$ cat src/rtl/spi_slave_pkg.sv
// Shared types for the SPI slave: FSM states, SPI mode encoding and the bit-counter width helper.
// Pure declarations; no logic, no latency, no flow control.
package spi_slave_pkg;

    typedef enum logic [1:0] {
        IDLE  = 2'd0,
        LOAD  = 2'd1,
        SHIFT = 2'd2
    } spi_state_t;

    // Standard SPI mode numbering: bit 1 is CPOL, bit 0 is CPHA.
    typedef enum logic [1:0] {
        MODE0 = 2'b00,
        MODE1 = 2'b01,
        MODE2 = 2'b10,
        MODE3 = 2'b11
    } spi_mode_t;

    function automatic spi_mode_t mode_of(input logic cpol, input logic cpha);
        return spi_mode_t'({cpol, cpha});
    endfunction

    function automatic int bit_cnt_w(input int data_w);
        return (data_w > 1) ? $clog2(data_w) : 1;
    endfunction

endpackage

$ cat src/rtl/spi_word_fifo.sv
// Synchronous word FIFO with full/empty flags; head word is visible combinationally on o_dat.
// Latency: a push is readable 1 clk later. Backpressure: push at full is accepted only with a same-cycle pop.
module spi_word_fifo #(
    parameter int WIDTH = 8,
    parameter int DEPTH = 4
) (
    input  logic             clk,
    input  logic             rst,
    input  logic             i_push,
    input  logic [WIDTH-1:0] i_dat,
    input  logic             i_pop,
    output logic [WIDTH-1:0] o_dat,
    output logic             o_full,
    output logic             o_empty
);

    localparam int AW = $clog2(DEPTH);

    logic [WIDTH-1:0] r_mem [DEPTH];
    logic [AW:0]      r_wr_ptr;
    logic [AW:0]      r_rd_ptr;
    logic             w_push;
    logic             w_pop;

    // Extra pointer MSB distinguishes full from empty when the indices match.
    assign o_empty = (r_wr_ptr == r_rd_ptr);
    assign o_full  = (r_wr_ptr[AW] != r_rd_ptr[AW]) &&
                     (r_wr_ptr[AW-1:0] == r_rd_ptr[AW-1:0]);
    assign w_pop   = i_pop && !o_empty;
    assign w_push  = i_push && (!o_full || w_pop);
    assign o_dat   = r_mem[r_rd_ptr[AW-1:0]];

    always_ff @(posedge clk) begin
        if (rst) begin
            r_wr_ptr <= '0;
            r_rd_ptr <= '0;
            for (int i = 0; i < DEPTH; i++) begin
                r_mem[i] <= '0;
            end
        end else begin
            if (w_push) begin
                r_mem[r_wr_ptr[AW-1:0]] <= i_dat;
                r_wr_ptr                <= r_wr_ptr + (AW+1)'(1);
            end
            if (w_pop) begin
                r_rd_ptr <= r_rd_ptr + (AW+1)'(1);
            end
        end
    end

endmodule

$ cat src/rtl/spi_slave_stream.sv
// SPI slave (modes 0-3, multi-word frames) bridging the SPI pins to TX/RX ready/valid FIFOs.
// Latency: sclk pin edge acted on SYNC_STAGES+1 clk later; rx_valid rises 1 clk after slave_done. Backpressure: tx_ready = TX not full; a word arriving at a full RX FIFO is dropped and flagged.
// Build option SPI_SLAVE_LSB_FIRST_EN adds a lsb_first port, latched at CS fall, selecting LSB-first shifting.
module spi_slave_stream
    import spi_slave_pkg::*;
#(
    parameter int DATA_W      = 8,
    parameter int TX_DEPTH    = 4,
    parameter int RX_DEPTH    = 4,
    parameter int SYNC_STAGES = 2
) (
    input  logic              clk,
    input  logic              rst,
    input  logic              sclk,
    input  logic              CS,
    input  logic              MOSI,
    output logic              MISO,
    input  logic              CPOL,
    input  logic              CPHA,
    input  logic [DATA_W-1:0] tx_data,
    input  logic              tx_valid,
    output logic              tx_ready,
    output logic [DATA_W-1:0] rx_data,
    output logic              rx_valid,
    input  logic              rx_ready,
    output logic              slave_done,
    output logic              tx_underrun,
    output logic              rx_overrun,
`ifdef SPI_SLAVE_LSB_FIRST_EN
    input  logic              lsb_first,
`endif
    input  logic              err_clr
);

    localparam int                CNT_W    = bit_cnt_w(DATA_W);
    localparam logic [CNT_W-1:0]  LAST_BIT = CNT_W'(DATA_W - 1);

    logic [SYNC_STAGES-1:0] r_sclk_sync;
    logic [SYNC_STAGES-1:0] r_mosi_sync;
    logic [SYNC_STAGES-1:0] r_cs_sync;
    logic                   r_sclk_d;
    logic                   r_cs_d;

    spi_state_t             r_state;
    spi_mode_t              r_mode;
    logic [CNT_W-1:0]       r_bit_cnt;
    logic [DATA_W-1:0]      r_shift;
    logic [DATA_W-1:0]      r_rx;
    logic [DATA_W-1:0]      r_rx_word;
    logic                   r_miso;
    logic                   r_done;
    logic                   r_underrun;
    logic                   r_overrun;
`ifdef SPI_SLAVE_LSB_FIRST_EN
    logic                   r_lsb;
`endif

    logic                   w_sclk_s;
    logic                   w_mosi_s;
    logic                   w_cs_s;
    logic [1:0]             w_mode_b;
    logic                   w_cpol;
    logic                   w_cpha;
    logic                   w_rise;
    logic                   w_fall;
    logic                   w_lead;
    logic                   w_trail;
    logic                   w_sample;
    logic                   w_shift_ev;
    logic                   w_in_load;
    logic                   w_tx_pop;
    logic                   w_rx_pop;
    logic                   w_tx_full;
    logic                   w_tx_empty;
    logic                   w_rx_full;
    logic                   w_rx_empty;
    logic [DATA_W-1:0]      w_tx_head;
    logic [DATA_W-1:0]      w_rx_head;
    logic [DATA_W-1:0]      w_load_word;
    logic                   w_load_bit;
    logic [DATA_W-1:0]      w_load_rest;
    logic                   w_out_bit;
    logic [DATA_W-1:0]      w_out_rest;
    logic [DATA_W-1:0]      w_rx_next;

    // CS chain resets to "asserted" so a CS already low at reset release is not taken as a fresh fall.
    always_ff @(posedge clk) begin
        if (rst) begin
            r_sclk_sync <= '0;
            r_mosi_sync <= '0;
            r_cs_sync   <= '0;
            r_sclk_d    <= 1'b0;
            r_cs_d      <= 1'b0;
        end else begin
            r_sclk_sync <= {r_sclk_sync[SYNC_STAGES-2:0], sclk};
            r_mosi_sync <= {r_mosi_sync[SYNC_STAGES-2:0], MOSI};
            r_cs_sync   <= {r_cs_sync[SYNC_STAGES-2:0], CS};
            r_sclk_d    <= w_sclk_s;
            r_cs_d      <= w_cs_s;
        end
    end

    assign w_sclk_s   = r_sclk_sync[SYNC_STAGES-1];
    assign w_mosi_s   = r_mosi_sync[SYNC_STAGES-1];
    assign w_cs_s     = r_cs_sync[SYNC_STAGES-1];

    assign w_mode_b   = r_mode;
    assign w_cpol     = w_mode_b[1];
    assign w_cpha     = w_mode_b[0];
    assign w_rise     = w_sclk_s & ~r_sclk_d;
    assign w_fall     = ~w_sclk_s & r_sclk_d;
    assign w_lead     = w_cpol ? w_fall : w_rise;
    assign w_trail    = w_cpol ? w_rise : w_fall;
    assign w_sample   = w_cpha ? w_trail : w_lead;
    assign w_shift_ev = w_cpha ? w_lead : w_trail;

    assign w_in_load  = (r_state == LOAD) && !w_cs_s;
    assign w_tx_pop   = w_in_load && !w_tx_empty;
    assign w_rx_pop   = rx_ready && !w_rx_empty;

    always_comb begin
        w_load_word = w_tx_empty ? '0 : w_tx_head;
        w_load_bit  = w_load_word[DATA_W-1];
        w_load_rest = {w_load_word[DATA_W-2:0], 1'b0};
        w_out_bit   = r_shift[DATA_W-1];
        w_out_rest  = {r_shift[DATA_W-2:0], 1'b0};
        w_rx_next   = {r_rx[DATA_W-2:0], w_mosi_s};
`ifdef SPI_SLAVE_LSB_FIRST_EN
        if (r_lsb) begin
            w_load_bit  = w_load_word[0];
            w_load_rest = {1'b0, w_load_word[DATA_W-1:1]};
            w_out_bit   = r_shift[0];
            w_out_rest  = {1'b0, r_shift[DATA_W-1:1]};
            w_rx_next   = {w_mosi_s, r_rx[DATA_W-1:1]};
        end
`endif
    end

    always_ff @(posedge clk) begin
        if (rst) begin
            r_state   <= IDLE;
            r_mode    <= MODE0;
            r_bit_cnt <= '0;
            r_shift   <= '0;
            r_rx      <= '0;
            r_rx_word <= '0;
            r_miso    <= 1'b0;
            r_done    <= 1'b0;
`ifdef SPI_SLAVE_LSB_FIRST_EN
            r_lsb     <= 1'b0;
`endif
        end else begin
            r_done <= 1'b0;
            if (w_cs_s) begin
                r_state   <= IDLE;
                r_bit_cnt <= '0;
                r_miso    <= 1'b0;
            end else begin
                case (r_state)
                    IDLE: begin
                        if (r_cs_d) begin
                            r_mode    <= mode_of(CPOL, CPHA);
`ifdef SPI_SLAVE_LSB_FIRST_EN
                            r_lsb     <= lsb_first;
`endif
                            r_bit_cnt <= '0;
                            r_state   <= LOAD;
                        end
                    end
                    LOAD: begin
                        // CPHA=0 must have the first bit on the pin before the first leading edge.
                        if (w_cpha) begin
                            r_shift <= w_load_word;
                        end else begin
                            r_shift <= w_load_rest;
                            r_miso  <= w_load_bit;
                        end
                        r_state <= SHIFT;
                    end
                    SHIFT: begin
                        if (w_sample) begin
                            r_rx <= w_rx_next;
                            if (r_bit_cnt == LAST_BIT) begin
                                r_bit_cnt <= '0;
                                r_rx_word <= w_rx_next;
                                r_done    <= 1'b1;
                                if (w_cpha) begin
                                    r_state <= LOAD;
                                end
                            end else begin
                                r_bit_cnt <= r_bit_cnt + CNT_W'(1);
                            end
                        end
                        if (w_shift_ev) begin
                            // A trailing edge seen with the counter wrapped closes a CPHA=0 word.
                            if (!w_cpha && (r_bit_cnt == '0)) begin
                                r_state <= LOAD;
                            end else begin
                                r_miso  <= w_out_bit;
                                r_shift <= w_out_rest;
                            end
                        end
                    end
                    default: r_state <= IDLE;
                endcase
            end
        end
    end

    always_ff @(posedge clk) begin
        if (rst || err_clr) begin
            r_underrun <= 1'b0;
            r_overrun  <= 1'b0;
        end else begin
            if (w_in_load && w_tx_empty) begin
                r_underrun <= 1'b1;
            end
            if (r_done && w_rx_full && !w_rx_pop) begin
                r_overrun <= 1'b1;
            end
        end
    end

    spi_word_fifo #(
        .WIDTH (DATA_W),
        .DEPTH (TX_DEPTH)
    ) u_tx_fifo (
        .clk     (clk),
        .rst     (rst),
        .i_push  (tx_valid && !w_tx_full),
        .i_dat   (tx_data),
        .i_pop   (w_tx_pop),
        .o_dat   (w_tx_head),
        .o_full  (w_tx_full),
        .o_empty (w_tx_empty)
    );

    spi_word_fifo #(
        .WIDTH (DATA_W),
        .DEPTH (RX_DEPTH)
    ) u_rx_fifo (
        .clk     (clk),
        .rst     (rst),
        .i_push  (r_done),
        .i_dat   (r_rx_word),
        .i_pop   (rx_ready),
        .o_dat   (w_rx_head),
        .o_full  (w_rx_full),
        .o_empty (w_rx_empty)
    );

    assign MISO        = r_miso && !w_cs_s;
    assign tx_ready    = !w_tx_full;
    assign rx_data     = w_rx_head;
    assign rx_valid    = !w_rx_empty;
    assign slave_done  = r_done;
    assign tx_underrun = r_underrun;
    assign rx_overrun  = r_overrun;

endmodule

$ cat config.mk
export PLATFORM = ihp-sg13g2
export DESIGN_NAME = spi_slave_stream
export DESIGN_NICKNAME = d
export VERILOG_FILES = /design/src/rtl/spi_slave_pkg.sv /design/src/rtl/spi_word_fifo.sv /design/src/rtl/spi_slave_stream.sv
export SDC_FILE = /design/constraint.sdc
export NUM_CORES = 1
export LEC_CHECK = 0
export ABC_AREA = 1
export CAP_MARGIN = 10
export CORE_MARGIN = 25
export CORE_UTILIZATION = 63
export CTS_BUF_LIST = sg13g2_buf_4
export DETAILED_ROUTE_END_ITERATION = 10
export DONT_BUFFER_PORTS = 1
export PLACE_DENSITY = 0.79
export SLEW_MARGIN = 20
export SYNTH_ARGS = -nofsm -noshare
export SYNTH_HDL_FRONTEND = slang
export SYNTH_SLANG_ARGS = --single-unit
$ cat constraint.sdc
create_clock -name clk -period 1.3 [get_ports clk]
set_clock_uncertainty 0.15 [all_clocks]
set_input_delay 0.13 -clock clk [delete_from_list [all_inputs] [get_ports clk]]
set_output_delay 0.13 -clock clk [all_outputs]
set_load 0.05 [all_outputs]
$ cat ihp-sg13g2_excerpts/config.mk
# Some lines of ihp-sg13g2/config.mk
# A value set with ?= is a default, which the design's own settings replace.
export DONT_USE_CELLS += \
sg13g2_lgcp_1 \
sg13g2_sighold \
sg13g2_slgcp_1 \
sg13g2_dfrbp_2
export MIN_ROUTING_LAYER    ?= Metal2
export MAX_ROUTING_LAYER    ?= Metal5
$ cat ihp-sg13g2_excerpts/tech.lef
# Some lines of ihp-sg13g2/lef/sg13g2_tech.lef
LAYER Metal1
  TYPE ROUTING ;
  DIRECTION HORIZONTAL ;
  PITCH 0.42 ;
  WIDTH 0.16 ;
END Metal1
LAYER Metal2
  TYPE ROUTING ;
  DIRECTION VERTICAL ;
  PITCH 0.48 ;
  WIDTH 0.20 ;
END Metal2
LAYER Metal3
  TYPE ROUTING ;
  DIRECTION HORIZONTAL ;
  PITCH 0.42 ;
  WIDTH 0.20 ;
END Metal3
LAYER Metal4
  TYPE ROUTING ;
  DIRECTION VERTICAL ;
  PITCH 0.48 ;
  WIDTH 0.20 ;
END Metal4
LAYER Metal5
  TYPE ROUTING ;
  DIRECTION HORIZONTAL ;
  PITCH 0.42 ;
  WIDTH 0.20 ;
END Metal5
# Some lines of ihp-sg13g2/lef/sg13g2_stdcell.lef
SITE CoreSite
  CLASS CORE ;
  SIZE 0.48 BY 3.78 ;
END CoreSite
$ cat ihp-sg13g2_excerpts/setRC.tcl
# Some lines of ihp-sg13g2/setRC.tcl
# Resistance in kohm and capacitance in pF, per um of wire. Final timing uses extracted values instead.
set_layer_rc -layer Metal2 -resistance 2.53519E-03 -capacitance 1.69121E-04
set_layer_rc -layer Metal3 -resistance 1.54329E-03 -capacitance 1.82832E-04
set_layer_rc -layer Metal4 -resistance 6.31424E-04 -capacitance 1.66454E-04
set_layer_rc -layer Metal5 -resistance 6.84051E-04 -capacitance 8.57431E-05
set_wire_rc -signal -resistance 2.07259E-03 -capacitance 1.73072E-04
set_wire_rc -clock -resistance 2.48603E-03 -capacitance 1.44812E-04
$ cat ihp-sg13g2_excerpts/cells.lib
/* Excerpt of the cell library that the flow read, with its values unchanged. Cells: for some kinds
   of gate, the type with the most total area after synthesis (run 1). Some cells of the worst setup
   path after synthesis (run 1) are included. Some of that path's arcs have their delay table, with
   only the index points near the path's slews and loads. Where several tables fit an arc's edges,
   the slowest sets its delay; tables that set no delay on this path are left out. Further tables
   are examples, with their first few index points only. Other cells, attributes and tables are
   omitted. */
/* ihp-sg13g2/lib/sg13g2_stdcell_typ_1p20V_25C.lib */
library (sg13g2_stdcell_typ_1p20V_25C) {
  delay_model : table_lookup;
  capacitive_load_unit (1,pf);
  leakage_power_unit : "1pW";
  time_unit : "1ns";
  voltage_unit : "1V";
  input_threshold_pct_fall : 50;
  input_threshold_pct_rise : 50;
  nom_temperature : 25;
  nom_voltage : 1.2;
  output_threshold_pct_fall : 50;
  output_threshold_pct_rise : 50;
  slew_lower_threshold_pct_fall : 20;
  slew_lower_threshold_pct_rise : 20;
  slew_upper_threshold_pct_fall : 80;
  slew_upper_threshold_pct_rise : 80;
  operating_conditions (sg13g2_stdcell_typ_1p20V_25C) {
    process : 1;
    temperature : 25;
    voltage : 1.2;
  }
  lu_table_template (TIMING_DELAY_7x7ds1) {
    variable_1 : input_net_transition;
    variable_2 : total_output_net_capacitance;
  }
  power_lut_template (passive_POWER_7x1ds1) {
    variable_1 : input_transition_time;
  }
  cell (sg13g2_a21oi_1) {
    area : 9.072;
    cell_leakage_power : 114.477;
    pin (Y) {
      direction : "output";
      function : "!((A1*A2)+B1)";
      max_capacitance : 0.3;
    }
    pin (A1) {
      direction : "input";
      capacitance : 0.00301392;
      rise_capacitance : 0.00298592;
      fall_capacitance : 0.00304192;
    }
    pin (A2) {
      direction : "input";
      capacitance : 0.00304949;
      rise_capacitance : 0.00309582;
      fall_capacitance : 0.00300316;
    }
    pin (B1) {
      direction : "input";
      capacitance : 0.00287829;
      rise_capacitance : 0.0029488;
      fall_capacitance : 0.00280779;
    }
  }
  cell (sg13g2_a21oi_2) {
    area : 14.5152;
    pin (Y) {
      direction : "output";
      function : "!((A1*A2)+B1)";
      max_capacitance : 0.6;
      timing () {
        related_pin : "A1";
        timing_sense : negative_unate;
        timing_type : combinational;
        cell_rise (TIMING_DELAY_7x7ds1) {
          index_1 ("0.0186, 0.0966");
          index_2 ("0.001, 0.0468, 0.078");
          values ( \
            "0.0426892, 0.17852, 0.269002", \
            "0.0672979, 0.210893, 0.301835" \
          );
        }
      }
    }
    pin (A1) {
      direction : "input";
      capacitance : 0.00581304;
      rise_capacitance : 0.00575811;
      fall_capacitance : 0.00586796;
    }
    pin (A2) {
      direction : "input";
      capacitance : 0.00608028;
      rise_capacitance : 0.00617136;
      fall_capacitance : 0.0059892;
    }
    pin (B1) {
      direction : "input";
      capacitance : 0.00564011;
      rise_capacitance : 0.00578165;
      fall_capacitance : 0.00549856;
    }
  }
  cell (sg13g2_buf_8) {
    area : 23.5872;
    pin (X) {
      direction : "output";
      function : "A";
      max_capacitance : 2.4;
      timing () {
        related_pin : "A";
        timing_sense : positive_unate;
        timing_type : combinational;
        cell_rise (TIMING_DELAY_7x7ds1) {
          index_1 ("0.0186, 0.0966");
          index_2 ("0.001, 0.1872");
          values ( \
            "0.0558704, 0.128711", \
            "0.0936785, 0.167695" \
          );
        }
      }
    }
    pin (A) {
      direction : "input";
      capacitance : 0.00856578;
      rise_capacitance : 0.00870885;
      fall_capacitance : 0.00842272;
    }
  }
  cell (sg13g2_dfrbpq_1) {
    area : 48.9888;
    cell_leakage_power : 510.516;
    pin (Q) {
      direction : "output";
      function : "IQ";
      max_capacitance : 0.3;
      timing () {
        related_pin : "CLK";
        timing_sense : non_unate;
        timing_type : rising_edge;
        cell_rise (TIMING_DELAY_7x7ds1) {
          index_1 ("0.0186, 0.0966");
          index_2 ("0.001, 0.0234");
          values ( \
            "0.156312, 0.221556", \
            "0.193883, 0.259702" \
          );
        }
      }
    }
    pin (CLK) {
      direction : "input";
      capacitance : 0.00276968;
      rise_capacitance : 0.00296935;
      fall_capacitance : 0.00253673;
      internal_power () {
        rise_power (passive_POWER_7x1ds1) {
          index_1 ("0.0186, 0.0966, 0.174");
          values ( \
            "0.0110468, 0.0106605, 0.0106869" \
          );
        }
      }
    }
    pin (D) {
      direction : "input";
      capacitance : 0.00141962;
      rise_capacitance : 0.00140953;
      fall_capacitance : 0.00142972;
    }
    pin (RESET_B) {
      direction : "input";
      capacitance : 0.00508666;
      rise_capacitance : 0.00509659;
      fall_capacitance : 0.00507838;
    }
    ff (IQ,IQN) {
      clear : "RESET_B'";
      clocked_on : "CLK";
      next_state : "D";
    }
  }
  cell (sg13g2_inv_2) {
    area : 7.2576;
    pin (Y) {
      direction : "output";
      function : "!(A)";
      max_capacitance : 0.6;
      timing () {
        related_pin : "A";
        timing_sense : negative_unate;
        timing_type : combinational;
        cell_fall (TIMING_DELAY_7x7ds1) {
          index_1 ("0.0186, 0.0966, 0.174");
          index_2 ("0.001, 0.0468");
          values ( \
            "0.0173028, 0.0716669", \
            "0.0342181, 0.117249", \
            "0.0429622, 0.15119" \
          );
        }
      }
    }
    pin (A) {
      direction : "input";
      capacitance : 0.00567488;
      rise_capacitance : 0.0057764;
      fall_capacitance : 0.00557335;
    }
  }
  cell (sg13g2_nand2_1) {
    area : 7.2576;
    cell_leakage_power : 81.2456;
    pin (Y) {
      direction : "output";
      function : "!(A*B)";
      max_capacitance : 0.3;
      timing () {
        related_pin : "A";
        timing_sense : negative_unate;
        timing_type : combinational;
        cell_fall (TIMING_DELAY_7x7ds1) {
          index_1 ("0.0966, 0.174, 0.3294");
          index_2 ("0.001, 0.0234, 0.039");
          values ( \
            "0.0529312, 0.165599, 0.230177", \
            "0.0657727, 0.201198, 0.27019", \
            "0.083334, 0.257155, 0.338092" \
          );
        }
      }
    }
    pin (A) {
      direction : "input";
      capacitance : 0.00288593;
      rise_capacitance : 0.00292764;
      fall_capacitance : 0.00284422;
    }
    pin (B) {
      direction : "input";
      capacitance : 0.00297812;
      rise_capacitance : 0.00309603;
      fall_capacitance : 0.0028602;
    }
  }
  cell (sg13g2_nor2_1) {
    area : 7.2576;
    cell_leakage_power : 82.9235;
    pin (Y) {
      direction : "output";
      function : "!(A+B)";
      max_capacitance : 0.3;
    }
    pin (A) {
      direction : "input";
      capacitance : 0.00304068;
      rise_capacitance : 0.00301218;
      fall_capacitance : 0.00306918;
    }
    pin (B) {
      direction : "input";
      capacitance : 0.00291906;
      rise_capacitance : 0.00299277;
      fall_capacitance : 0.00284534;
    }
  }
  cell (sg13g2_o21ai_1) {
    area : 9.072;
    cell_leakage_power : 126.64;
    pin (Y) {
      direction : "output";
      function : "!((A1+A2)*B1)";
      max_capacitance : 0.3;
      timing () {
        related_pin : "B1";
        timing_sense : negative_unate;
        timing_type : combinational;
        when : "(!A1 * A2)";
        cell_rise (TIMING_DELAY_7x7ds1) {
          index_1 ("0.0186, 0.0966, 0.174");
          index_2 ("0.001, 0.0234, 0.039");
          values ( \
            "0.0262113, 0.103863, 0.156151", \
            "0.049992, 0.147256, 0.200681", \
            "0.0625123, 0.18345, 0.241251" \
          );
        }
      }
    }
    pin (A1) {
      direction : "input";
      capacitance : 0.00337155;
      rise_capacitance : 0.00346418;
      fall_capacitance : 0.00327892;
    }
    pin (A2) {
      direction : "input";
      capacitance : 0.0033406;
      rise_capacitance : 0.00352754;
      fall_capacitance : 0.00315366;
    }
    pin (B1) {
      direction : "input";
      capacitance : 0.00320963;
      rise_capacitance : 0.00329962;
      fall_capacitance : 0.00311964;
    }
  }
}
* Cells and area after synthesis (run 1), for the excerpt's cell types
Instances and area:
- dfrbpq_1 | number 122, area of all instances 5976.6 um^2
- nand2_1 | number 213, area of all instances 1545.9 um^2
- o21ai_1 | number 56, area of all instances 508.0 um^2
- a21oi_1 | number 46, area of all instances 417.3 um^2
- nor2_1 | number 47, area of all instances 341.1 um^2
- buf_8 | number 5, area of all instances 117.9 um^2
- a21oi_2 | number 7, area of all instances 101.6 um^2
- inv_2 | number 6, area of all instances 43.5 um^2
- types not in the excerpt (18) | number 235, area of all instances 2009.8 um^2
- all cells | number 737, area of all instances 11061.8 um^2

* Slew, load and delay along the worst setup path after synthesis (run 1)
OpenSTA, ideal clock, no wires.
Start of the path: path kind flip-flop to flip-flop, clock arrival at the launching flip-flop 0.0000 ns
Arc by arc:
- dfrbpq_1 | arc CLK to Q, transitions rise to rise, input slew 0.0000 ns, load capacitance 0.0087 pF, cell delay 0.1698 ns, output arrival 0.1698 ns
- buf_8 | arc A to X, transitions rise to rise, input slew 0.0467 ns, load capacitance 0.0201 pF, cell delay 0.0770 ns, output arrival 0.2468 ns
- xnor2_1 | arc B to Y, transitions rise to rise, input slew 0.0248 ns, load capacitance 0.0062 pF, cell delay 0.0863 ns, output arrival 0.3330 ns
- nand3b_1 | arc C to Y, transitions rise to fall, input slew 0.0838 ns, load capacitance 0.0528 pF, cell delay 0.3984 ns, output arrival 0.7314 ns
- nand2_1 | arc A to Y, transitions fall to rise, input slew 0.4482 ns, load capacitance 0.0145 pF, cell delay 0.1761 ns, output arrival 0.9076 ns
- inv_2 | arc A to Y, transitions rise to fall, input slew 0.1476 ns, load capacitance 0.0321 pF, cell delay 0.1077 ns, output arrival 1.0152 ns
- a21oi_2 | arc A1 to Y, transitions fall to rise, input slew 0.0778 ns, load capacitance 0.0234 pF, cell delay 0.1308 ns, output arrival 1.1460 ns
- nand2_1 | arc A to Y, transitions rise to fall, input slew 0.1284 ns, load capacitance 0.0031 pF, cell delay 0.0698 ns, output arrival 1.2157 ns
- o21ai_1 | arc B1 to Y, transitions fall to rise, input slew 0.0502 ns, load capacitance 0.0014 pF, cell delay 0.0374 ns, output arrival 1.2531 ns
End of the path: arrival 1.2531 ns, data required time 1.0201 ns, slack -0.2330 ns

==> metrics.md, run 1 <==
| Metric | Value |
|---|---|
| I/O pin count | `32` |
| Total Wirelength | `22900 um` |
| NumNets Final | `approximately 1000` |
| Final setup vio count | `58` |
| # port buffers | `0` |
| Syn_area_per_cell | `15.0 um^2` |
| Violated checks | `negative hold slack, max-fanout violations, negative setup slack` |
| Antenna viol nets, final | `0` |
| Wire per inst | `22.5 um` |
| Vias per cell | `5.70` |
| Sequential fraction of the synthesis area | `0.540` |
| Worst-Skew Late Latency | `370 ps` |
| Total grt overflow | `0` |
| Delay-heaviest family, CP | `buffers and inverters` |
| Final period util | `1.10` |
| Tap Count | `0` |
| Area Overhead vs Synth | `31.7%` |
| Std-Cell Core Area | `17000 um^2` |
| Max Cap Viol | `0` |
| Actual slew at the worst max-slew pin | `242 ps` |
| Filler cells | `582` |
| Fin. max-slew vios | `0` |
| CTS root buf | `buf_4` |
| Count of different cell masters after synthesis | `26` |
| CP Max Fanout | `2` |
| First-pass DRT Iterations | `5` |
| First-pass GRT wire length | `approximately 34000 um` |
| Pwr Density | `about 550 nW/um^2` |
| GPL Wtd Cong | `0.488` |
| Ant diodes | `0` |
| PnR worst setup slack | `-126 ps` |
| # rows | `34` |
| Worst endpoint required time | `approximately 1000 ps` |
| Largest stage delay on the critical path | `approximately 210 ps` |
| Fmax | `0.701 GHz` |
| Hold path depth | `1` |
| Dpl ws | `-23.5 ps` |
| Multi-input logic area | `between 4000 and 5000 um^2` |
| Largest net degree at the start of global routing | `32` |
| CP Depth | `4` |
| H-tree levels | `5` |
| Initial core utilization | `0.652` |
| Die footprint | `33300 um^2` |
| Total power | `8.02 mW` |
| Slew HR | `0.904` |
| Minimum clock period | `1430 ps` |
| Leakage Power | `264 nW` |
| Final Hold Vio Count | `81` |
| Cell chain of the critical path | `xnor2_1 > nand3b_1 > buf_4 > buf_8` |
| Crit path DAT | `1150 ps` |
| Initial antenna violation count | `0` |
| Inst Count DP | `892` |
| Die Width | `183 um` |
| Sequential cell area | `6000 um^2` |
| Setup crit end kind | `output port` |
| Die Y | `183 um` |
| Crit path max-delay cell type | `nand3b_1` |
| 1st-iter DRT viols | `372` |
| RSZ-0062 raised after global routing | `true` |
| FF+latch count, synth | `122` |
| Reg2Reg Depth | `8` |
| Maximum VDD drop | `8.54 mV` |
| Fraction of layout cells with a size suffix above 1 | `0.224` |
| Critical path buffers and inverters | `2` |
| Post-CTS Hold Fix Bufs | `23` |
| Tot GR Track Use | `0.0847` |
| Vias in the first global route | `roughly 5400` |
| Cell area after synthesis | `roughly 11000 um^2` |
| Hold WC Path Type | `in2reg` |
| Number of remaining DRC errors | `0` |
| DR vias | `between 5000 and 6000` |
| Clock-pin transition on the worst setup and hold timing paths | `roughly 40 ps` |
| CTS max path bufs | `3` |
| Final std cells w/o fill | `around 1000` |
| HPWL after detailed placement | `14600 um` |
| Num CTS Buffers | `49` |
| CTS Sinks | `122` |
| Max-fanout violation count | `1` |
| Ys Warns | `1` |
| Status | `finished, violations left` |
| Syn Inst Count | `737` |
| Worst Setup Start Kind | `flip-flop` |
| Setup CP Type | `reg2out` |
| Hold slack | `-322 ps` |
| CTS tree | `done` |
[path summary, 6_finish.rpt]
kind | from | endpoint | slack (ps)
min reg2reg | u_tx_fifo.r_mem[2][2] | u_tx_fifo.r_mem[2][2] | 140
max | u_tx_fifo.r_wr_ptr[0] | tx_ready | -130
max reg2reg | u_tx_fifo.r_wr_ptr[0] | u_tx_fifo.r_mem[3][3] | -80
min | rst | u_tx_fifo.r_rd_ptr[0] | -320
[per-stage QoR]
step	hold WS, ps	util	setup TNS (ps)	area [um^2]
2_1_floorplan	70.1	-	-5280	12000
6_report	-322	0.859	-2070	14600
3_5_place_dp	49.4	0.719	-55.5	12200
4_1_cts	-313	0.808	-235	13700
5_1_grt	-315	0.859	-8520	14600
3_3_place_gp	48.4	0.719	0	12200
[cells in the mapped netlist (all sizes together)]
library cell | number | share of area
a21o | 1 | 0.0011
a21oi | 53 | 0.047
a22oi | 16 | 0.016
and3 | 1 | 0.0011
buf | 31 | 0.030
dfrbpq | 122 | 0.54
inv | 65 | 0.033
nand2 | 219 | 0.15
nand2b | 18 | 0.015
nand3 | 54 | 0.044
nand3b | 4 | 0.0046
nor2 | 55 | 0.039
nor2b | 24 | 0.020
nor3 | 11 | 0.0090
o21ai | 56 | 0.046
tiehi | 1 | 0.00066
xnor2 | 3 | 0.0039
xor2 | 3 | 0.0039
[cells by family (layout without fill, tap and decap cells)]
logic type / Yosys count / after routing / share of synthesized area
AND/OR/NAND/NOR: 386 / 386 / 0.278
AO/OA/AOI/OAI: 126 / 126 / 0.110
flip-flops: 122 / 122 / 0.540
buffers and inverters: 96 / 255 / 0.0636
XOR/XNOR: 6 / 6 / 0.00787
other: 1 / 122 / 0.000656
[cell type report]
| class | count | share of cell area |
|---|---|---|
| Sequential cell | 122 | 0.412 |
| Multi-Input combinational cell | 518 | 0.322 |
| Timing Repair Buffer | 135 | 0.127 |
| Tie cell | 122 | 0.0608 |
| Clock buffer | 49 | 0.0488 |
| Inverter | 65 | 0.0276 |
| Clock inverter | 6 | 0.00224 |
[cell usage in the layout (no fill, tap or decap), types with 2 or more instances in the layout]
master	count
inv_2	5
buf_2	14
nor2b_2	3
dlygate4sd3_1	23
nand2_2	61
buf_16	2
a21oi_1	36
nor2_1	39
nor3_1	8
a22oi_1	16
nand3b_1	4
inv_4	5
tiehi	122
buf_1	58
nor3_2	3
inv_1	60
dfrbpq_1	108
o21ai_1	56
nor2_2	16
nand3_1	54
nand2_1	158
dfrbpq_2	14
buf_8	31
a21oi_2	17
xor2_1	3
xnor2_1	3
buf_4	56
nor2b_1	21
nand2b_1	18
[state kept, by name, summed over array words and instances, names as in the netlist, 3 cells and up, named ones only]
| register | flops |
|---|---|
| r_bit_cnt | 3 |
| u_tx_fifo.r_wr_ptr | 3 |
| r_rx_word | 8 |
| u_rx_fifo.r_mem | 32 |
| r_rx | 7 |
| u_tx_fifo.r_rd_ptr | 3 |
| u_rx_fifo.r_wr_ptr | 3 |
| u_rx_fifo.r_rd_ptr | 3 |
| r_shift | 8 |
| u_tx_fifo.r_mem | 32 |
[layer usage]
metal | wire, um | GRT usage
Metal4 | 1450 | 0.00107
Metal2 | 13400 | 0.244
Metal5 | 14 | 0
Metal3 | 8070 | 0.110
[what timing repair did]
item                                   in CTS  in global routing
resized for setup                          55                 95
endpoints found under the hold margin     112                 81
pin swaps                                  15                 39
setup buffers                              11                 38
setup endpoints to repair                  24                108
[report_power, final]
group / switching, mW / internal, mW
registers: 0.0240 / 5.16
clock network: 1.03 / 1.38
logic: 0.247 / 0.180
total: 1.30 / 6.72
(Power assumes the default switching activity.)
==> run 2, diff against run 1 <==
- CORE_UTILIZATION: 63 -> 64
- PLACE_DENSITY: 0.79 -> 0.8
- SYNTH_HIERARCHICAL: unset -> 1
==> run 2 against run 1 <==
The run still ends with negative hold slack, max-fanout violations, negative setup slack unresolved. Synthesized cell count decreased by 0.41%. Cell area up 5.5%. Critical path type is now reg2reg. Register-to-register slack worse by 110 ps. Largest cell class unchanged. Via count grew 12%. Sequential power barely moved.
==> metrics.md, run 2 <==
| Metric | Value |
|---|---|
| Status | `finished, violations left` |
| Violated checks | `negative hold slack, max-fanout violations, negative setup slack` |
| Worst endpoint required time | `1400 ps (+380 ps)` |
| Sw Ratio | `0.172 (+0.00981)` |
| CTS max path bufs | `3 (unchanged)` |
| Fin. max-slew vios | `0 (unchanged)` |
| Initial antenna violation count | `0 (unchanged)` |
| Fraction of layout cells with a size suffix above 1 | `0.281 (+0.0565)` |
| Delay-heaviest family, CP | `simple AND/OR/NAND/NOR gates` |
| Cell chain of the critical path | `xnor2_1 > nand2_2 > inv_2 > nand2_2 > inv_4 > nor3_2 > inv_1 > nand2_2 > nand2_2 > nor2_2 > buf_8 > buf_16 > nand3_1 > nand2_1` |
| Wire per inst | `26.2 um (+16%)` |
| Final Cell Area | `15400 um^2 (+5.5%)` |
| Die Width | `182 um (-0.15%)` |
| Maximum VDD drop | `6.33 mV (-26%)` |
| Cell-internal power | `6.76 mW (+0.53%)` |
| Final setup vio count | `98 (+69%)` |
| Num CTS Buffers | `49 (unchanged)` |
| Post-synthesis compound-gate area fraction | `0.0907 (-0.0190)` |
| Most numerous cell in the Yosys netlist | `nand2_1` |
| Die Y | `182 um (-0.15%)` |
| Max-fanout violation count | `1 (unchanged)` |
| Tot GR Track Use | `0.0949 (+0.0101)` |
| Post-synthesis simple-gate area fraction | `0.307 (+0.0292)` |
| Area Overhead vs Synth | `37.3%` |
| Syn Inst Count | `734 (-0.41%)` |
| HPWL after detailed placement | `15900 um (+8.6%)` |
| Most frequent cells in the layout | `tiehi, nand3_1, dfrbpq_1` |
| Die footprint | `33200 um^2 (-0.29%)` |
| Post-synthesis mux area share | `0 (unchanged)` |
| FF-to-FF setup slack | `-190 ps (-110 ps)` |
| Core Util, Final | `0.909 (+0.0502)` |
| CTS tree | `done` |
| Number of remaining DRC errors | `0 (unchanged)` |
| CP Max Fanout | `6 (+4)` |
| Std-Cell Core Area | `16900 um^2 (-0.36%)` |
| Antenna viol nets, final | `0 (unchanged)` |
| Leakage Power | `249 nW (-5.8%)` |
| XOR/XNOR Fraction of Synth Area | `0.0130 (+0.00510)` |
| Crit path DAT | `1600 ps (+450 ps)` |
| Seq pwr share | `0.636 (-0.010)` |
| Inst Count DP | `916 (+2.7%)` |
| CTS Sinks | `122 (unchanged)` |
| Total grt overflow | `0 (unchanged)` |
| RSZ-0062 raised after global routing | `true` |
| Part of the power in combinational logic | `0.060 (+0.007)` |
| Most used cell, CP | `nand2_2` |
| Hold WC Path Type | `in2reg` |
| Largest net degree at the start of global routing | `40 (+25%)` |
| Setup crit end kind | `flip-flop` |
| Area contributors post-synth | `dfrbpq_1, nand2_1, nand3_1` |
| Max Cap Viol | `0 (unchanged)` |
| Clock power frac | `0.304 (+0.003)` |
| Post-synth top cells | `nand2_1, dfrbpq_1, nand3_1` |
| I/O pin count | `32 (unchanged)` |
| Synth top area share | `0.534 (-0.00630)` |
| # port buffers | `0 (unchanged)` |
| H-tree levels | `5 (unchanged)` |
| Total power | `8.16 mW (+1.7%)` |
| Clock-pin transition on the worst setup and hold timing paths | `40 ps (about the same)` |
| Sequential fraction of the synthesis area | `0.534 (-0.00630)` |
| Worst-Skew Late Latency | `380 ps (about the same)` |
| First-pass DRT Iterations | `5 (unchanged)` |
| Top FF cell, synth | `dfrbpq_1` |
| Worst Setup Start Kind | `flip-flop` |
| Count of different cell masters after synthesis | `25 (-3.8%)` |
| FF+latch count, synth | `122 (unchanged)` |
| PnR worst setup slack | `-192 ps (-65.9 ps)` |
| Pwr Density | `531 nW/um^2 (-3.5%)` |
| Top flop regs | `u_rx_fifo/r_mem x32, u_tx_fifo/r_mem x32` |
| Post-Place Cell Area | `12600 um^2 (+3.4%)` |
| Total Wirelength | `27300 um (+19%)` |
| Largest family of logic cells by synthesized area | `simple AND/OR/NAND/NOR gates` |
| Final period util | `1.15 (+0.0507)` |
| Crit path max-delay cell type | `dfrbpq_2` |
| First-pass GRT wire length | `37200 um (+10%)` |
| Final setup TNS | `-9990 ps (-7930 ps)` |
| Final std cells w/o fill | `1044 (+2.7%)` |
| Net switching power | `1.40 mW (+7.9%)` |
| Largest stage delay on the critical path | `190 ps (-20 ps)` |
| DR vias | `6473 (+12%)` |
| Setup CP Type | `reg2reg` |
| Ant diodes | `0 (unchanged)` |
| Slew HR | `0.900 (-0.00348)` |
| Hold slack | `-332 ps (-10.2 ps)` |
| Critical path buffers and inverters | `5 (+3)` |
| Initial core utilization | `0.662 (+0.0101)` |
| Vias per cell | `6.20 (+8.8%)` |
| CTS root buf | `buf_4` |
| Post-synth top area cell | `dfrbpq_1` |
| Tap Count | `0 (unchanged)` |
| Ys Warns | `5 (+4)` |
| Minimum clock period | `1490 ps (+65.9 ps)` |
| Fmax | `0.670 GHz (-4.4%)` |
| Most common cell after layout, fill and taps aside | `tiehi` |
| Syn_area_per_cell | `15.2 um^2 (+1.6%)` |
| # rows | `34 (unchanged)` |
| Cell area after synthesis | `11200 um^2 (+1.2%)` |
| Dpl ws | `-111 ps (-87.1 ps)` |
| NumNets Final | `1057 (+2.5%)` |
| GPL Wtd Cong | `0.477 (-2.3%)` |
| Vias in the first global route | `5790 (+6.6%)` |
| Final Hold Vio Count | `93 (+15%)` |
| Actual slew at the worst max-slew pin | `250 ps (+8.74 ps)` |
| 1st-iter DRT viols | `704 (+89%)` |
-- run 2: logic make-up after synthesis --
kind of cell,after synthesis
AOI/OAI and AO/OA,105
xor gates and xnor gates,10
buffers and inverters,79
DFF,122
other,3
and+or+nand+nor,415
-- run 2: cell type report --
| cell class | instances | area, um^2 |
|---|---|---|
| Inverter | 48 | 318 |
| Clock buffer | 49 | 711 |
| Timing Repair Buffer | 166 | 2340 |
| Clock inverter | 7 | 38.1 |
| Multi-Input combinational cell | 530 | 5080 |
| Tie cell | 122 | 885 |
| Sequential cell | 122 | 6000 |
| Fill cell | 417 | 1540 |
-- run 2: power by group through the flow --
stage | Clock [mW] | Sequential [mW] | Combinational [mW]
6_report | 2.48 | 5.19 | 0.492
5_1_grt | 2.64 | 5.19 | 0.534
4_1_cts | 2.43 | 5.18 | 0.399
3_5_place_dp | 0 | 5.24 | 0.319
3_3_place_gp | 0 | 5.23 | 0.309
2_1_floorplan | 0 | 5.23 | 0.238
-- run 2: per-layer routing --
layer / vias to the layer above / track usage / wire, um
Metal1: 3045 / - / -
Metal2: 2990 / 0.266 / 14700
Metal3: 431 / 0.127 / 9980
Metal4: 7 / 0.00322 / 2580
Metal5: - / 0 / 20
-- run 2: repair_timing --
action,in CTS,in global routing
endpoints found under the hold margin,108,81
setup endpoints to repair,62,110
setup buffers,18,29
hold buffers,25,1
gates resized for setup,89,137
gates cloned,0,0
pin swaps,29,54
-- run 2: final timing paths --
path | endpoint | from | cells after the start
max reg2reg | u_tx_fifo/r_mem[3][7] | u_tx_fifo/r_rd_ptr[1] | 14
min reg2reg | r_rx[0] | r_mosi_sync[1] | 2
min | u_rx_fifo/r_wr_ptr[2] | rst | 1
max | u_tx_fifo/r_mem[3][7] | u_tx_fifo/r_rd_ptr[1] | 14
==> run 3, diff against run 2 <==
--- a/constraint.sdc
+++ b/constraint.sdc
@@ -4,2 +4,2 @@
 set_output_delay 0.13 -clock clk [all_outputs]
-set_load 0.05 [all_outputs]
+set_load 0.01 [all_outputs]
==> run 3 against run 2 <==
The flow finishes with violations (max-fanout violations, negative setup slack). Clock-buffer cell count unchanged. Wire length rose by 16%. Non-clock buffer count down 3. Register-to-register slack worse by 200 ps. Total power rose by 1.4%. Worst setup slack got worse by 200 ps. First-iteration DRC count is 9.8% higher. Combinational power up 10%. Critical path type unchanged.
==> metrics.md, run 3 (same netlist as run 2, synthesis figures left out) <==
| Metric | Value |
|---|---|
| Max-fanout violation count | `2 (+1)` |
| Fin. max-slew vios | `0 (unchanged)` |
| Core Util, Final | `0.909 (about the same)` |
| Max layer used | `Metal5` |
| Pwr Density | `538 nW/um^2 (+1.4%)` |
| Final period util | `1.30 (+0.155)` |
| Metal4 Wirelength | `4270 um (+65%)` |
| Area Overhead vs Synth | `37.3% (about the same)` |
| Minimum clock period | `1690 ps (+201 ps)` |
| Tap Count | `0 (unchanged)` |
| Tot GR Track Use | `0.0929 (-0.00197)` |
| Worst-Skew Late Latency | `390 ps (about the same)` |
| Number of remaining DRC errors | `0 (unchanged)` |
| FF-to-FF setup slack | `-390 ps (-200 ps)` |
| NumNets Final | `1054 (-0.28%)` |
| Setup crit end kind | `flip-flop` |
| Routed length on Metal2 | `16100 um (+9.3%)` |
| Actual slew at the worst max-slew pin | `749 ps (+498 ps)` |
| Cell chain of the critical path | `xnor2_1 > nand2_2 > buf_1 > buf_2 > nor2_2 > buf_2 > buf_2 > nand2_2 > nand2_2 > nor2_2 > buf_8 > buf_16 > nand3_1 > nand2_2` |
| Initial core utilization | `0.662 (unchanged)` |
| Fmax | `0.591 GHz (-12%)` |
| Vias per cell | `6.65 (+7.2%)` |
| Dpl ws | `-104 ps (+6.28 ps)` |
| Status | `finished, violations left` |
| Maximum VDD drop | `20.6 mV (+220%)` |
| Antenna viol nets, final | `0 (unchanged)` |
| Initial antenna violation count | `0 (unchanged)` |
| HPWL after detailed placement | `16000 um (+0.93%)` |
| CTS tree | `done` |
| Hold slack | `20.4 ps (+352 ps)` |
| Fraction of layout cells with a size suffix above 1 | `0.281 (about the same)` |
| Worst Setup Start Kind | `flip-flop` |
| Setup CP Type | `reg2reg` |
| FF-to-FF End | `u_tx_fifo/r_mem[1][4]` |
| Hold WC Path Type | `in2reg` |
| Most frequent cells in the layout | `tiehi, nand3_1, dfrbpq_1` |
| DR WL Metal3 | `11200 um (+12%)` |
| GPL Wtd Cong | `0.478 (+0.21%)` |
| Die Width | `182 um (unchanged)` |
| Max Cap Viol | `0 (unchanged)` |
| Die footprint | `33200 um^2 (unchanged)` |
| First-pass DRT Iterations | `5 (unchanged)` |
| Total Wirelength | `31600 um (+16%)` |
| DR vias | `6911 (+6.8%)` |
| Worst r2r src | `u_tx_fifo/r_rd_ptr[1]` |
| Die Y | `182 um (unchanged)` |
| Most used cell, CP | `nand2_2` |
| Final setup vio count | `110 (+12%)` |
| Reg2Reg Depth | `14 (unchanged)` |
| Top flop regs | `u_rx_fifo/r_mem x32, u_tx_fifo/r_mem x32` |
| Violated checks | `max-fanout violations, negative setup slack` |
| PnR worst setup slack | `-393 ps (-201 ps)` |
| Hold path depth | `2 (+1)` |
| Total grt overflow | `0 (unchanged)` |
| H-tree levels | `5 (unchanged)` |
| Vias in the first global route | `5714 (-1.3%)` |
| Slew HR | `0.701 (-0.199)` |
| Hold_sp | `rst` |
| First-pass GRT wire length | `36500 um (-1.8%)` |
| RSZ-0062 raised after global routing | `true` |
| Crit path max-delay cell type | `dfrbpq_1` |
| Final setup TNS | `-18500 ps (-8510 ps)` |
| Final Hold Vio Count | `0 (-100%)` |
| Largest stage delay on the critical path | `200 ps (about the same)` |
| CTS Sinks | `122 (unchanged)` |
| Crit path DAT | `1800 ps (+200 ps)` |
| Std-Cell Core Area | `16900 um^2 (unchanged)` |
| I/O pin count | `32 (unchanged)` |
| # rows | `34 (unchanged)` |
| CTS max path bufs | `3 (unchanged)` |
| Leakage Power | `248 nW (-0.50%)` |
| Hold EP | `r_cs_sync[1]` |
| 1st-iter DRT viols | `773 (+9.8%)` |
| Worst endpoint required time | `1410 ps (about the same)` |
| Most common cell after layout, fill and taps aside | `tiehi` |
| CTS root buf | `buf_4` |
| Largest net degree at the start of global routing | `40 (unchanged)` |
| CP Max Fanout | `6 (unchanged)` |
| Num CTS Buffers | `49 (unchanged)` |
| Wire per inst | `30.4 um (+16%)` |
| # port buffers | `0 (unchanged)` |
| Ant diodes | `0 (unchanged)` |
| Clock-pin transition on the worst setup and hold timing paths | `40 ps (about the same)` |
==> run 3: cell count changes in the layout (fill, tap and decap cells not counted), moves of 2 or more <==
cell and delta:
nor2b_2 -2, buf_1 -7, a21oi_2 -7, buf_16 +2, buf_2 +4, a21oi_1 +7, nand2_2 +7, inv_1 -2
dlygate4sd3_1 +5, buf_4 -3, nor2b_1 +2, nand2_1 -7, buf_8 -4
==> run 3: routing by layer <==
metal | vias up | track usage
Metal5 | - | 0
Metal3 | 619 | 0.125
Metal4 | 12 | 0.00335
Metal2 | 3253 | 0.259
Metal1 | 3027 | -
==> run 3: worst max-delay path by stage <==
stage	slack (ps)	end	from	cells after the start
final	-390	u_tx_fifo/r_mem[1][4]	u_tx_fifo/r_rd_ptr[1]	14
after floorplan	-40	u_tx_fifo/r_mem[0][0]	u_tx_fifo/r_wr_ptr[0]	13
after CTS	-140	u_tx_fifo/r_mem[1][2]	u_tx_fifo/r_wr_ptr[0]	13
after global placement	-40	u_tx_fifo/r_mem[0][0]	u_tx_fifo/r_rd_ptr[0]	13
after detailed placement	-100	u_tx_fifo/r_mem[1][2]	u_tx_fifo/r_rd_ptr[0]	13
after global routing	-460	u_tx_fifo/r_mem[1][4]	u_tx_fifo/r_rd_ptr[1]	14
==> run 3: worst max-delay path, delay by kind of cell, from the launching register on <==
kind,cells,cell delay (ps)
xor gates and xnor gates,1,130
DFF,1,200
and+or+nand+nor,7,530
buffers and inverters,6,550
==> run 3: report_power, final <==
group	internal, mW	switching [mW]	total (mW)
logic	0.230	0.313	0.543
registers	5.16	0.0306	5.19
clock network	1.39	1.15	2.54
==> run 3: final cells by class <==
| class | count | area, um^2 |
|---|---|---|
| tie cells | 122 | 885 |
| fillers | 415 | 1540 |
| clock buffers | 49 | 711 |
| clock inverters | 6 | 32.7 |
| multi-input cells | 530 | 5060 |
| repair buffers | 163 | 2360 |
| flip-flops and latches | 122 | 6000 |
| inverters | 48 | 319 |
==> run 3: stage by stage <==
| step | power [mW] | instance area, um^2 | instances |
|---|---|---|---|
| 3_3_place_gp | 5.54 | 12500 | 907 |
| 6_report | 8.27 | 15400 | 1040 |
| 5_1_grt | 8.47 | 15400 | 1040 |
| 4_1_cts | 8.02 | 13900 | 998 |
| 3_5_place_dp | 5.55 | 12500 | 908 |
| 2_1_floorplan | 5.47 | 12100 | 853 |
==> run 3: repair_timing <==
action	in CTS	in global routing
endpoints found under the setup margin	59	113
gates cloned	0	0
gates resized for setup	41	182
hold endpoints to repair	110	90
hold buffers	26	5
pin swaps	24	68
setup buffers	10	38
